<file path="src/rtl/data_rom_load_ctrl_pkg.sv">
// data_rom_load_ctrl_pkg: shared load encodings, fault codes, FSM states and ROM defaults
package data_rom_load_ctrl_pkg;
    localparam logic [1:0] XLEN_32b = 2'd1;
    localparam logic [1:0] XLEN_64b = 2'd2;
    localparam logic [63:0] ROM_DATA_LO = 64'h1000;
    localparam logic [63:0] ROM_DATA_HI = 64'h1FFF;
    localparam logic [2:0] F3_LB  = 3'b000;
    localparam logic [2:0] F3_LH  = 3'b001;
    localparam logic [2:0] F3_LW  = 3'b010;
    localparam logic [2:0] F3_LD  = 3'b011;
    localparam logic [2:0] F3_LBU = 3'b100;
    localparam logic [2:0] F3_LHU = 3'b101;
    localparam logic [2:0] F3_LWU = 3'b110;
    localparam logic [2:0] F3_BAD = 3'b111;
    localparam logic [1:0] FLT_OK       = 2'b00;
    localparam logic [1:0] FLT_RANGE    = 2'b01;
    localparam logic [1:0] FLT_MISALIGN = 2'b10;
    localparam logic [1:0] FLT_ILLEGAL  = 2'b11;
    typedef enum logic [1:0] {ST_IDLE, ST_ACCESS, ST_RESP} state_t;
    function automatic logic [3:0] load_size(input logic [2:0] f3);
        return 4'd1 << f3[1:0];
    endfunction
endpackage

</file>
<file path="src/rtl/data_rom_load_ctrl_load_extend.sv">
// load_extend: selects the low 1/2/4/8 bytes of a ROM word and sign- or zero-extends them
module load_extend
    import data_rom_load_ctrl_pkg::*;
#(
    parameter logic [1:0] XLEN = XLEN_64b,
    localparam int W = 1 << (XLEN + 4)
) (
    input  logic [W-1:0] raw,
    input  logic [2:0]   funct3,
    output logic [W-1:0] ext
);
    logic [6:0]   bits;
    logic [W-1:0] keep;
    logic         sign;
    always_comb begin
        bits = 7'd8 << funct3[1:0];
        keep = ~({W{1'b1}} << bits);
        sign = ~funct3[2] & |(raw & (keep ^ (keep >> 1)));
        ext  = (raw & keep) | (sign ? ~keep : '0);
    end
endmodule

</file>
<file path="src/rtl/data_rom_load_ctrl.sv">
// data_rom_load_ctrl: round-robin two-port load controller for the read-only data ROM
module data_rom_load_ctrl
    import data_rom_load_ctrl_pkg::*;
#(
    parameter logic [1:0]  XLEN   = XLEN_64b,
    parameter logic [63:0] ROM_LO = ROM_DATA_LO,
    parameter logic [63:0] ROM_HI = ROM_DATA_HI,
    localparam int W = 1 << (XLEN + 4)
) (
    input  logic         i_clk,
    input  logic         i_rst,
    input  logic [1:0]   i_req_valid,
    output logic [1:0]   o_req_ready,
    input  logic [W-1:0] i_req_addr0,
    input  logic [W-1:0] i_req_addr1,
    input  logic [2:0]   i_req_funct3_0,
    input  logic [2:0]   i_req_funct3_1,
    output logic [W-1:0] o_rom_addr,
    input  logic [W-1:0] i_rom_data,
    output logic [1:0]   o_rsp_valid,
    output logic [W-1:0] o_rsp_data,
    output logic [1:0]   o_rsp_fault
);
    localparam logic [W:0] LO = {1'b0, ROM_LO[W-1:0]};
    localparam logic [W:0] HI = {1'b0, ROM_HI[W-1:0]};
    state_t       state, state_nx;
    logic         last_grant, port, hs;
    logic [W-1:0] addr, rom_addr_q, ext;
    logic [2:0]   f3;
    logic [1:0]   gnt, fault;
    logic [3:0]   size;
    logic [W:0]   last_byte;
    logic         illegal, misaligned, out_of_range;
    load_extend #(.XLEN(XLEN)) u_ext (.raw(i_rom_data), .funct3(f3), .ext(ext));
    always_comb begin
        gnt          = &i_req_valid ? (last_grant ? 2'b01 : 2'b10) : i_req_valid;
        o_req_ready  = (state == ST_IDLE && !i_rst) ? gnt : 2'b00;
        hs           = |(i_req_valid & o_req_ready);
        size         = load_size(f3);
        last_byte    = {1'b0, addr} + {{(W-3){1'b0}}, size - 4'd1};
        illegal      = f3 == F3_BAD || (XLEN == XLEN_32b && (f3 == F3_LD || f3 == F3_LWU));
        misaligned   = |(addr[2:0] & (size[2:0] - 3'd1));
        out_of_range = {1'b0, addr} < LO || last_byte > HI;
        fault        = illegal ? FLT_ILLEGAL : misaligned ? FLT_MISALIGN : out_of_range ? FLT_RANGE : FLT_OK;
        o_rom_addr   = state != ST_ACCESS ? rom_addr_q : fault == FLT_OK ? addr - ROM_LO[W-1:0] : '0;
        o_rsp_valid  = state == ST_RESP ? (port ? 2'b10 : 2'b01) : 2'b00;
        state_nx     = state == ST_IDLE ? (hs ? ST_ACCESS : ST_IDLE) : state == ST_ACCESS ? ST_RESP : ST_IDLE;
    end
    always_ff @(posedge i_clk) begin
        if (i_rst) begin
            state       <= ST_IDLE;
            last_grant  <= 1'b1;
            port        <= 1'b0;
            addr        <= '0;
            f3          <= '0;
            rom_addr_q  <= '0;
            o_rsp_data  <= '0;
            o_rsp_fault <= FLT_OK;
        end else begin
            state <= state_nx;
            if (hs) begin
                port       <= gnt[1];
                last_grant <= gnt[1];
                addr       <= gnt[1] ? i_req_addr1 : i_req_addr0;
                f3         <= gnt[1] ? i_req_funct3_1 : i_req_funct3_0;
            end
            if (state == ST_ACCESS) begin
                rom_addr_q  <= o_rom_addr;
                o_rsp_data  <= fault == FLT_OK ? ext : '0;
                o_rsp_fault <= fault;
            end
        end
    end
endmodule

</file>
<file path="config.mk">
export PLATFORM = ihp-sg13g2
export DESIGN_NAME = data_rom_load_ctrl
export DESIGN_NICKNAME = d
export VERILOG_FILES = /design/src/rtl/data_rom_load_ctrl_pkg.sv /design/src/rtl/data_rom_load_ctrl_load_extend.sv /design/src/rtl/data_rom_load_ctrl.sv
export SDC_FILE = /design/constraint.sdc
export NUM_CORES = 1
export LEC_CHECK = 0
export ABC_AREA = 1
export BUFFER_PORTS_ARGS = -buffer_cell sg13g2_buf_2
export CAP_MARGIN = 5
export CORE_ASPECT_RATIO = 0.8
export CORE_MARGIN = 20
export CORE_UTILIZATION = 50
export CTS_BUF_LIST = sg13g2_buf_4
export CTS_CLUSTER_DIAMETER = 200
export DETAILED_ROUTE_END_ITERATION = 12
export HOLD_SLACK_MARGIN = 0.06
export PLACE_DENSITY = 0.8
export SYNTH_ARGS = -nofsm -noshare
export SYNTH_HDL_FRONTEND = slang
export SYNTH_SLANG_ARGS = --single-unit
</file>
<file path="constraint.sdc">
create_clock -name i_clk -period 2.29 [get_ports i_clk]
set_input_delay 0.3435 -clock i_clk [delete_from_list [all_inputs] [get_ports i_clk]]
set_output_delay 0.3435 -clock i_clk [all_outputs]
set_load 0.03 [all_outputs]
</file>
Word-level counts from Yosys, hierarchy flattened
Cells that the tools add are included.

Add/subtract/negate cells: 4. $lt $le $gt $ge: 2. Equal/unequal tests: 4. Shift-type cells: 3. Muxes and demuxes: 17. Bitwise operators: 10. Reductions and logical operators: 9.

Operators by type and width (count): $mux W64 (5); $and A64 B64 Y64 (2); $not A64 Y64 (2); $add A64 B4 Y65 (1); $gt A65 B13 Y1 const B (1); $lt A64 B13 Y1 const B (1); $or A64 B64 Y64 (1); $reduce_or A64 Y1 (1); $shl A64 B7 Y64 const A (1); $sub A64 B13 Y64 const B (1); $xor A64 B63 Y64 (1); $mux W2 (9); $shl A4 B2 Y7 const A (1); $logic_not A2 Y1 (2); $shl A1 B2 Y4 const A (1); $sub A4 B1 Y4 const B (1); $and A3 B3 Y3 (1); $eq A3 B3 Y1 const B (1); $mux W3 (1); $reduce_or A3 Y1 (1); $sub A3 B1 Y3 const B (1); $and A2 B2 Y2 (1); $eq A2 B1 Y1 const B (1); $eq A2 B2 Y1 const B (1); other kinds (9) (10).

Register bits after elaboration: 201. Input bits: 202. Output and inout bits: 134. Logic and storage cells: 57.

Depth between registers and ports, before layout
Gate-level depths: netlist (run 1).

Depth in word-level cells: 11. Gate-level depth with buffers: 23. Gate-level depth less buffers: 20.

Cells and area by module
From an unflattened synthesis (run 1), not the netlist that was laid out.

Cell total of the unflattened synthesis: 1651. Area total of the unflattened synthesis: 22727.1 sq um.

Modules (own cells, without submodules): data_rom_load_ctrl (times used 1, cells each 1501, area each 21321.0 sq um, sequential area each 9846.7 sq um); load_extend (times used 1, cells each 150, area each 1406.2 sq um, sequential area each 0.0 sq um).

Worst setup path after synthesis (run 1)
Ideal clock, no wire load.

Path kind: register to output. Start point: register f3[1]. End point: output o_rom_addr[1]. Data arrival time: 2013 ps. Required time: 1947 ps. Setup slack: -67 ps. Cell stages (with the launch flop): 20. Buffers on the path: 3. Path through: dfrbpq_1 -> buf_8 -> nor2_1 -> nor2_2 -> nand2_2 -> inv_2 -> nand3_1 -> nor3_2 -> nand3_1 -> nor2b_2 -> nand2_2 -> nor2_2 -> nand2_2 -> xor2_1 -> nand2_1 -> nor3_2 -> buf_8 -> buf_4 -> nand4_1 -> nand2_1.

Word-level cells in the longest chain between the ends: 11. Elaborated cells between the ends (all ways): 15. Classes of those cells: add/sub: 3; order compare: 1; eq/ne: 1; shift: 1; mux: 5; bitwise: 1; reduce/logical: 3.

RTL lines: start: declaration (RTL line data_rom_load_ctrl.sv:29) `logic [2:0] f3;`; start signal: assignment (RTL line data_rom_load_ctrl.sv:65) `f3 <= gnt[1] ? i_req_funct3_1 : i_req_funct3_0;`; $shl A1 B2 Y4 (RTL line data_rom_load_ctrl_pkg.sv:21) `return 4'd1 << f3[1:0];`; $sub A4 B1 Y4 (RTL line data_rom_load_ctrl.sv:40) `last_byte = {1'b0, addr} + {{(W-3){1'b0}}, size - 4'd1};`; $add A64 B4 Y65 (RTL line data_rom_load_ctrl.sv:40); $gt A65 B13 Y1 (RTL line data_rom_load_ctrl.sv:43) `out_of_range = {1'b0, addr} < LO || last_byte > HI;`; $logic_or A1 B1 Y1 (RTL line data_rom_load_ctrl.sv:43); $mux W1 (RTL line data_rom_load_ctrl.sv:44) `fault = illegal ? FLT_ILLEGAL : misaligned ? FLT_MISALIGN : out_of_range ? FLT_RANGE : FLT_OK;`; $mux W2 (RTL line data_rom_load_ctrl.sv:44); $mux W2 * (RTL line data_rom_load_ctrl.sv:44); $logic_not A2 Y1 * (RTL line data_rom_load_ctrl.sv:45) `o_rom_addr = state != ST_ACCESS ? rom_addr_q : fault == FLT_OK ? addr - ROM_LO[W-1:0] : '0;`; $mux W64 * (2 in a row) (RTL line data_rom_load_ctrl.sv:45); end: declaration (RTL line data_rom_load_ctrl.sv:18) `output logic [W-1:0] o_rom_addr,`.

Mark *: on every way between the ends. The rest lies on a longest branch, timed or not.

Worst setup path after layout (run 1)
Start point: register f3[1]. End point: output o_rom_addr[5].

The elaborated chain is that of the path after synthesis.

==> run_results.csv, run 1 <==
group,metric,value,unit
run_status,status,"finished, violations left",
run_status,violations,"setup timing",
route,vias,13230,
worst_setup_path,r2r_end,"rom_addr_q[11]",
run,max-cap-violations,0,
sta,hold_viol,0,
grt,grt_pass1_wl,87830,um
worst_setup_path,worstSetupStartpointType,"flip-flop",
floorplan,start_util,51.33,%
finish,final_cell_mix,"buf_2, buf_1, a21oi_1",
finish,fillers,2094,
sta,post-route-period-util,130.3,%
sta,relSlewSlack,86.52,%
sta,finClkSkew,0.03834,ns
worst_setup_path,critical_path.max_fanout,7,
sta,rsz0062_at_grt,"true",
yosys,ys_seq_area_share,45.51,%
finish,nNetsFinal,2625,
finish,fin_cells,2425,
yosys,synth_top_flop_cell,"dfrbpq_1",
route,first_pass_iters,5,
cts,clock_path_buffers,3,
finish,final_common_cell,"buf_2",
floorplan,rows,48,
hold_path,hold_path_class,"primary input to flip-flop",
route,drt_iter0_drc,593,
grt,busiest_layer,"Metal2",
grt,grt_util_metal2,28.31,%
cts,cts_sinks,201,
finish,syn_to_final_growth,35.95,%
power_and_ir_drop,leakage,0.9581,uW
hold_path,holdPathEnd,"addr[30]",
route,via_per_inst,5.455,
yosys,yosysUniqueCellTypes,31,
sta,setup_slack,-0.6928,ns
cts,tritoncts,"done",
grt,grt_usage,11.91,%
route,avgRoutedWirePerCell,23.88,um
finish,diodes,0,
floorplan,tap_cells,0,
sta,drv_fanout,0,
finish,seq_area,9858,sq um
power_and_ir_drop,peakVddDrop,0.006473,V
yosys,syn_area_per_cell,13.79,sq um
sta,period_minus_slack,2.983,ns
sta,clock.fmax,335.3,MHz
sta,tightest_slew,0.3379,ns
yosys,syn_area,21630,sq um
floorplan,die_w,272.6,um
route,ant_nets,0,
grt,metal4_usage,0.3618,%
finish,multi_input_area,9947,sq um
worst_setup_path,reg2reg_setup_slack,-0.67,ns
cts,clk_pin_slew,0.07,ns
cts,cts_buffers,31,
grt,gr-total-overflow,0,
route,routed_wl,57910,um
cts,clk_latency,0.39,ns
yosys,ys_warn_count,1,
grt,globalRoutemetal3Util,19.78,%
worst_setup_path,r2r-start,"f3[1]",
place,dpl_cell_area,27320,sq um
sta,slew_viol_final,0,
place,pre_cts_ws,-0.4158,ns
cts,htreeDepth,2,
yosys,syn_inst,1569,
sta,hold_slack,0.1623,ns
worst_setup_path,crit_type,"flip-flop to output port",
finish,layout-drive-gt1-share,21.44,%
grt,grt_pass1_vias,13030,
worst_setup_path,ff2ff_path_depth,29,
floorplan,die_h,226.1,um
place,numPortBuffers,335,
cts,cts_root_buffer,"buf_4",
place,dpl.hpwl,46430,um
route,drc,0,
yosys,yosys.area.top_type,"dfrbpq_1",
worst_setup_path,crit_arrival,2.64,ns
floorplan,io_pins,336,
hold_path,worstHoldStart,"i_req_addr0[30]",
worst_setup_path,end_kind,"output port",
place,gp_congestion,0.6089,
grt,grt_max_degree,9,
place,dpl.cell_count,2294,
yosys,ys_ff_latch,201,
floorplan,die_area,61610,sq um
sta,finalSetupViolations,87,
power_and_ir_drop,p_per_area,255.7,nW/um^2
yosys,synthTopCellsByArea,"dfrbpq_1, a21oi_1, nand2_1",
worst_setup_path,crit_required,1.95,ns
grt,antenna_found_initial,0,
finish,final_area,29410,sq um
floorplan,core,42150,sq um
hold_path,worstHoldPathCells,3,
yosys,synth_top_area_share,45.51,%
## power by group
part	total, uW	switching (uW)	internal, uW
Sequential	4960	69.0	4900
Combinational	1210	736	471
Clock	1350	807	542
## worst max path at each step
stage	startpoint	endpoint	slack, ns	cells past startpoint
final	f3[1]	o_rom_addr[5]	-0.69	21
after global routing	f3[1]	o_rom_addr[5]	-0.95	21
after CTS	f3[1]	o_rom_addr[4]	-0.61	19
after detailed placement	addr[9]	o_rom_addr[4]	-0.42	17
after global placement	addr[6]	o_rom_addr[4]	-0.19	20
after floorplan	f3[1]	o_rom_addr[6]	-0.04	21
## cell families after synthesis
kind of cell	Yosys count	share of synthesized area (%)
buffers and inverters	258	9.376
flip-flops	201	45.51
XOR/XNOR	19	1.275
AO/OA/AOI/OAI	356	14.95
AND/OR/NAND/NOR	734	28.85
other	1	0.03355
## routing by layer
layer | wire, um | share of wire, %
Metal2 | 28510 | 49
Metal3 | 26420 | 46
Metal5 | 10 | 0.017
Metal4 | 2973 | 5.1
## cells in the mapped netlist (3+ instances only)
cell type and count:
xnor2_1 15, xor2_1 4, nor4_1 6, o21ai_1 76, buf_1 109, nand3_1 44
nand2_1 257, nor2_1 137, inv_2 4, buf_16 4, nor2_2 7, buf_4 6
inv_1 119, dfrbpq_1 201, nand3b_1 3, nand4_1 84, nor3_1 73, buf_8 10
nor3_2 10, nand2_2 10, nand2b_1 9, buf_2 5, nor2b_1 91, a21oi_1 278
## state kept, by name (all words and copies together) (netlist names)
register	flops
o_rsp_fault	2
addr	64
f3	3
o_rsp_data	64
state	2
port	1
rom_addr_q	64
last_grant	1
## area by class of cell
cell class              count  share of cell area [%]
clock inverters             2                 0.08019
flip-flops and latches    201                   33.51
tie cells                 201                   4.960
clock buffers              33                   1.629
multi-input cells        1109                   33.82
repair buffers            755                   23.66
inverters                 124                   2.344
## repair_timing
item                       4_1_cts  5_1_grt
gates resized for setup        100       31
setup buffers                  104       27
setup endpoints to repair       86      101
hold buffers                     0        0
pin swaps                       43       40
gates cloned                     0        0
## critical path: stages, from the launching register on
cell and delay (ns):
dfrbpq_2 0.23, nand2_2 0.09, nand2_2 0.05, nand2_2 0.06, inv_2 0.04, nand2_2 0.08
nor3_2 0.14, nand3_1 0.23, nor2_1 0.13, xnor2_1 0.12, nand3b_1 0.14, nor2_2 0.09
nand2_2 0.05, nor2_2 0.06, nand2_2 0.06, nor2_2 0.08, buf_2 0.11, buf_8 0.09
nand4_1 0.16, buf_1 0.12, nand2_2 0.04, buf_8 0.09
## stage by stage
step	setup TNS (ns)	total power, uW	util (%)
floorplan	-0.2805	5726	-
global placement	-7.302	6127	64.80
detailed placement	-20.53	6160	64.82
CTS	-16.89	7487	69.21
global route	-39.19	7792	69.78
finish	-21.93	7520	69.78
Power figures use the tool's default switching activity.
==> run 2, diff against run 1 <==
- CAP_MARGIN: 5 -> 20
- PLACE_DENSITY: 0.8 -> 0.79
==> run 2 against run 1 <==
Net effect:
- the run still ends with setup timing unresolved
- critical path depth decreased by 2
- critical path type unchanged
- die area unchanged
- count of clock-buffer cells in the layout unchanged
- final cell count decreased by 2.3%
- maximum frequency decreased by 3.1%
- setup slack got worse by 0.095 ns
- via count decreased by 1.9%
- largest cell class unchanged
==> run_results.csv, run 2 (same netlist as run 1, synthesis figures left out) <==
group,metric,value,unit
worst_setup_path,cpMostUsedCell,"nor3_2",
route,top_layer,"Metal5",
cts,tritoncts,"done",
finish,layout-drive-gt1-share,21.95,%
worst_setup_path,path_depth,19,
finish,nNetsFinal,2569,
grt,grt_max_degree,9,
worst_setup_path,r2r_end,"rom_addr_q[6]",
worst_setup_path,crit_type,"flip-flop to output port",
worst_setup_path,critPathSlowestCell,"dfrbpq_2",
cts,htreeDepth,2,
power_and_ir_drop,p_per_area,258.9,nW/um^2
route,ant_nets,0,
grt,grt_usage,12.01,%
cts,cts_root_buffer,"buf_4",
sta,fin_setup_tns,-27.45,ns
worst_setup_path,critical_path.max_fanout,6,
route,drt-metal2-wl,29120,um
route,wl_metal4,2853,um
place,dpl.hpwl,46280,um
grt,grt_pass1_vias,13130,
sta,relSlewSlack,84.55,%
power_and_ir_drop,leakage,0.9783,uW
finish,final_cell_mix,"buf_2, buf_1, a21oi_1",
route,routed_wl,58410,um
route,via_per_inst,5.476,
finish,fillers,2054,
run_status,violations,"setup timing",
place,gp_congestion,0.6005,
route,drc,0,
finish,final_area,29410,sq um
sta,post-route-period-util,134.4,%
cts,clk_latency,0.39,ns
sta,clock.fmax,325.0,MHz
worst_setup_path,critPathTopFamily,"simple AND/OR/NAND/NOR gates",
worst_setup_path,end_kind,"output port",
place,dpl_cell_area,27290,sq um
finish,syn_to_final_growth,35.93,%
worst_setup_path,r2r-start,"addr[7]",
run_status,status,"finished, violations left",
power_and_ir_drop,power,7613,uW
route,metal3_length,26430,um
floorplan,io_pins,336,
worst_setup_path,cp_num_buf_inv,6,
cts,clock_path_buffers,3,
worst_setup_path,reg2reg_setup_slack,-0.71,ns
sta,slew_viol_final,0,
floorplan,tap_cells,0,
sta,setup_slack,-0.7873,ns
worst_setup_path,crit_arrival,2.73,ns
cts,cts_sinks,201,
floorplan,die_h,226.1,um
sta,drv_fanout,0,
place,numPortBuffers,335,
finish,multi_input_area,9950,sq um
grt,grt_pass1_wl,88200,um
worst_setup_path,crit_end,"o_rom_addr[6]",
finish,seq_area,9856,sq um
cts,clk_pin_slew,0.06,ns
sta,period_minus_slack,3.077,ns
floorplan,die_area,61610,sq um
floorplan,die_w,272.6,um
finish,largestRegisters,"addr: 64 flops, o_rsp_data: 64 flops, rom_addr_q: 64 flops",
route,vias,12970,
run,max-cap-violations,0,
finish,diodes,0,
worst_setup_path,path_cells,"nand2_2 > nor3_2 > buf_1 > nand3b_1 > nor3_2 > nand3_1 > buf_2 > nor2_1 > xnor2_1 > nand2_1 > nor2_1 > nand3_1 > nor3_2 > buf_8 > buf_16 > nand4_1 > buf_1 > nand2_2 > buf_8",
sta,finalSetupViolations,89,
grt,gr-total-overflow,0,
hold_path,hold_path_class,"primary input to flip-flop",
floorplan,core,42150,sq um
worst_setup_path,worstSetupStartpointType,"flip-flop",
sta,hold_viol,0,
floorplan,rows,48,
sta,tightest_slew,0.3873,ns
route,drt_iter0_drc,691,
finish,final_common_cell,"buf_2",
power_and_ir_drop,peakVddDrop,0.003581,V
sta,finClkSkew,0.03017,ns
grt,antenna_found_initial,0,
route,avgRoutedWirePerCell,24.66,um
sta,rsz0062_at_grt,"true",
route,first_pass_iters,5,
worst_setup_path,ff2ff_path_depth,26,
worst_setup_path,cpPeakStageDelay,0.20,ns
worst_setup_path,startpoint,"addr[7]",
worst_setup_path,crit_required,1.95,ns
floorplan,start_util,51.33,%
cts,cts_buffers,31,
run 2: cell count changes in the layout (fill, tap and decap cells not counted), sizes merged:
cell,change
buf,-56
run 2: layout make-up:
type,count,area share [%]
clock buffer,33,1.629
inverter,124,2.338
tie,201,4.961
multi-input combinational,1109,33.83
timing repair buffer,699,23.64
clock inverter,2,0.08021
sequential,201,33.51
run 2: through the flow:
step | utilization [%] | hold slack (ns) | worst slack, ns | instances
global route | 69.77 | 0.1310 | -1.005 | 2369
detailed placement | 64.75 | 0.2697 | -0.3276 | 2286
floorplan | - | 0.2589 | -0.03622 | 1769
finish | 69.77 | 0.1689 | -0.7873 | 2369
CTS | 68.83 | 0.1520 | -0.6340 | 2388
global placement | 64.75 | 0.2675 | -0.2145 | 2286
run 2: routing by layer:
layer / track usage (%) / up-vias
Metal5: 0 / -
Metal1: - / 6781
Metal3: 19.74 / 395
Metal2: 28.41 / 5795
Metal4: 0.7654 / 2
run 2: timing repair:
action / CTS / global route
endpoints found under the setup margin: 88 / 102
setup buffers: 79 / 30
pin swaps: 67 / 104
hold buffers: 0 / 0
gates resized for setup: 101 / 75
run 2: tightest hold or removal path, stage by stage:
cell	delay (ns)
buf_2	0.06
a21oi_1	0.06
a21oi_1	0.06
run 2: how the worst min path moves through the flow:
| stage | from | end | slack (ns) | depth (start not counted) |
|---|---|---|---|---|
| after floorplan | rom_addr_q[12] | rom_addr_q[12] | 0.26 | 2 |
| after global placement | rom_addr_q[14] | rom_addr_q[14] | 0.27 | 2 |
| after detailed placement | rom_addr_q[18] | rom_addr_q[18] | 0.27 | 2 |
| after CTS | i_req_addr0[33] | addr[33] | 0.15 | 3 |
| after global routing | i_req_addr0[39] | addr[39] | 0.13 | 3 |
| final | i_req_addr0[33] | addr[33] | 0.17 | 3 |
run 2: where the power goes:
group	switching, uW	internal (uW)
Clock	815	542
Sequential	67.1	4890
Combinational	751	543
Total	1630	5980
==> run 3, diff against run 2 <==
- PLACE_DENSITY: 0.79 -> 0.88
==> run 3 against run 2 <==
Net effect:
- the flow still finishes with violations (setup timing)
- non-clock buffer count is 10 higher
- total power decreased by 0.95%
- highest routed layer unchanged
- first-iteration DRC count grew 7.1%
- final area about the same
- clock skew decreased by 0.0010 ns
- die area unchanged
- sequential power barely moved
==> run_results.csv, run 3 (same netlist as run 1, synthesis figures left out) <==
group,metric,value,unit
run_status,status,"finished, violations left",
run_status,violations,"setup timing",
cts,cts_hold_buf,0,
sta,fin_setup_tns,-24.31,ns
worst_setup_path,reg2reg_setup_slack,-0.76,ns
sta,rsz0062_at_grt,"true",
finish,largestRegisters,"addr: 64 flops, o_rsp_data: 64 flops, rom_addr_q: 64 flops",
worst_setup_path,cpPeakStageDelay,0.20,ns
finish,nNetsFinal,2579,
place,gp_congestion,0.6025,
worst_setup_path,crit_arrival,3.30,ns
sta,clock.fmax,327.8,MHz
power_and_ir_drop,netSwitchingFraction,21.35,%
floorplan,tap_cells,0,
finish,diodes,0,
finish,seq_area,9858,sq um
cts,htreeDepth,2,
worst_setup_path,critPathSlowestCell,"dfrbpq_2",
sta,slew_viol_final,0,
power_and_ir_drop,leakage,0.9744,uW
route,routed_wl,58630,um
place,numPortBuffers,335,
worst_setup_path,r2r-start,"addr[10]",
worst_setup_path,cpMostUsedCell,"buf_1",
worst_setup_path,crit_required,2.54,ns
worst_setup_path,critical_path.max_fanout,6,
power_and_ir_drop,pwr-share-seq,65.9,%
hold_path,holdPathEnd,"addr[36]",
grt,grt_pass1_wl,87670,um
sta,relSlewSlack,82.81,%
sta,period_minus_slack,3.051,ns
route,ant_nets,0,
floorplan,die_h,226.1,um
power_and_ir_drop,clkPwrFrac,17.8,%
floorplan,die_area,61610,sq um
finish,utilization,69.80,%
grt,grt_usage,11.94,%
worst_setup_path,r2r_end,"rom_addr_q[7]",
cts,cts_buffers,31,
cts,tritoncts,"done",
cts,clock_path_buffers,3,
floorplan,start_util,51.33,%
finish,multi_input_area,9972,sq um
floorplan,core,42150,sq um
cts,cts_root_buffer,"buf_4",
place,dpl.hpwl,46790,um
sta,setup_slack,-0.7607,ns
worst_setup_path,critPathTopFamily,"simple AND/OR/NAND/NOR gates",
cts,clk_latency,0.39,ns
sta,drv_fanout,0,
floorplan,io_pins,336,
run,max-cap-violations,0,
grt,grt_pass1_vias,13000,
sta,post-route-period-util,133.2,%
cts,clk_pin_slew,0.06,ns
power_and_ir_drop,p_sw,1610,uW
sta,tightest_slew,0.4311,ns
route,first_pass_iters,5,
finish,syn_to_final_growth,35.99,%
hold_path,worstHoldPathCells,3,
route,wl_metal4,3287,um
finish,layout-drive-gt1-share,21.90,%
hold_path,hold_path_class,"primary input to flip-flop",
power_and_ir_drop,p_per_area,256.3,nW/um^2
sta,hold_slack,0.1648,ns
finish,final_common_cell,"buf_2",
worst_setup_path,ff2ff_path_depth,27,
power_and_ir_drop,pwr-share-comb,16.3,%
finish,final_cell_mix,"buf_2, buf_1, a21oi_1",
worst_setup_path,worstSetupStartpointType,"flip-flop",
floorplan,die_w,272.6,um
power_and_ir_drop,peakVddDrop,0.004584,V
route,drc,0,
route,drt_iter0_drc,740,
route,drt-metal2-wl,29540,um
grt,antenna_found_initial,0,
route,metal3_length,25780,um
hold_path,worstHoldStart,"i_req_addr0[36]",
grt,gr-total-overflow,0,
route,via_per_inst,5.523,
grt,grt_max_degree,9,
sta,finalSetupViolations,87,
cts,cts_sinks,201,
floorplan,rows,48,
route,vias,13140,
worst_setup_path,cp_num_buf_inv,15,
sta,finClkSkew,0.02916,ns
finish,fillers,2048,
sta,hold_viol,0,
worst_setup_path,crit_type,"flip-flop to flip-flop",
route,avgRoutedWirePerCell,24.64,um
worst_setup_path,end_kind,"flip-flop",
power_and_ir_drop,intPower,5930,uW
-- run 3: cell types whose count changed in the layout (fill, tap and decap cells not counted), sizes merged --
| cell | before | now |
|---|---|---|
| buf | 732 | 742 |
-- run 3: worst max-delay path by stage --
stage	start	endpoint	cells past startpoint
after detailed placement	addr[6]	o_rsp_data[56]	18
after global routing	addr[10]	rom_addr_q[7]	27
after CTS	addr[5]	o_rom_addr[10]	19
after floorplan	f3[1]	o_rom_addr[6]	21
final	addr[10]	rom_addr_q[7]	27
after global placement	addr[6]	o_rsp_data[43]	18
-- run 3: timing repair --
item	CTS	global route
setup buffers	65	36
gates resized for setup	87	94
gates cloned	0	0
endpoints found under the hold margin	0	0
setup endpoints to repair	84	92
pin swaps	27	76
-- run 3: power groups by stage --
stage | registers, uW | clock network, uW | logic [uW]
after floorplan | 5030 | 0 | 699
after global placement | 5040 | 0 | 1080
after detailed placement | 5040 | 0 | 1110
after CTS | 4970 | 1360 | 1140
after global routing | 4970 | 1490 | 1360
final | 4970 | 1340 | 1230
-- run 3: tightest hold or removal path, stage by stage --
cell,delay [ns]
buf_2,0.06
a21oi_1,0.06
a21oi_1,0.06
-- run 3: layout make-up --
cell class | instances | area share (%)
Timing Repair Buffer | 709 | 23.58
Tie cell | 201 | 4.958
Clock buffer | 33 | 1.628
Clock inverter | 2 | 0.08017
Inverter | 124 | 2.356
Sequential cell | 201 | 33.51
Multi-Input combinational cell | 1109 | 33.89
-- run 3: through the flow --
| stage | setup slack, ns | power, uW | std cells | cell area (sq um) |
|---|---|---|---|---|
| 2_1_floorplan | -0.03622 | 5726 | 1769 | 23140 |
| 3_3_place_gp | -0.2234 | 6111 | 2288 | 27250 |
| 3_5_place_dp | -0.3271 | 6151 | 2288 | 27250 |
| 4_1_cts | -0.6481 | 7464 | 2386 | 28800 |
| 5_1_grt | -0.9600 | 7821 | 2379 | 29420 |
| 6_report | -0.7607 | 7541 | 2379 | 29420 |
-- run 3: metal layers --
metal | GRT usage, % | vias up | part of all wire, %
Metal5 | 0 | - | 0.034
Metal4 | 0.4941 | 8 | 5.6
Metal3 | 19.14 | 446 | 44
Metal2 | 29.14 | 5896 | 50
Metal1 | - | 6790 | -
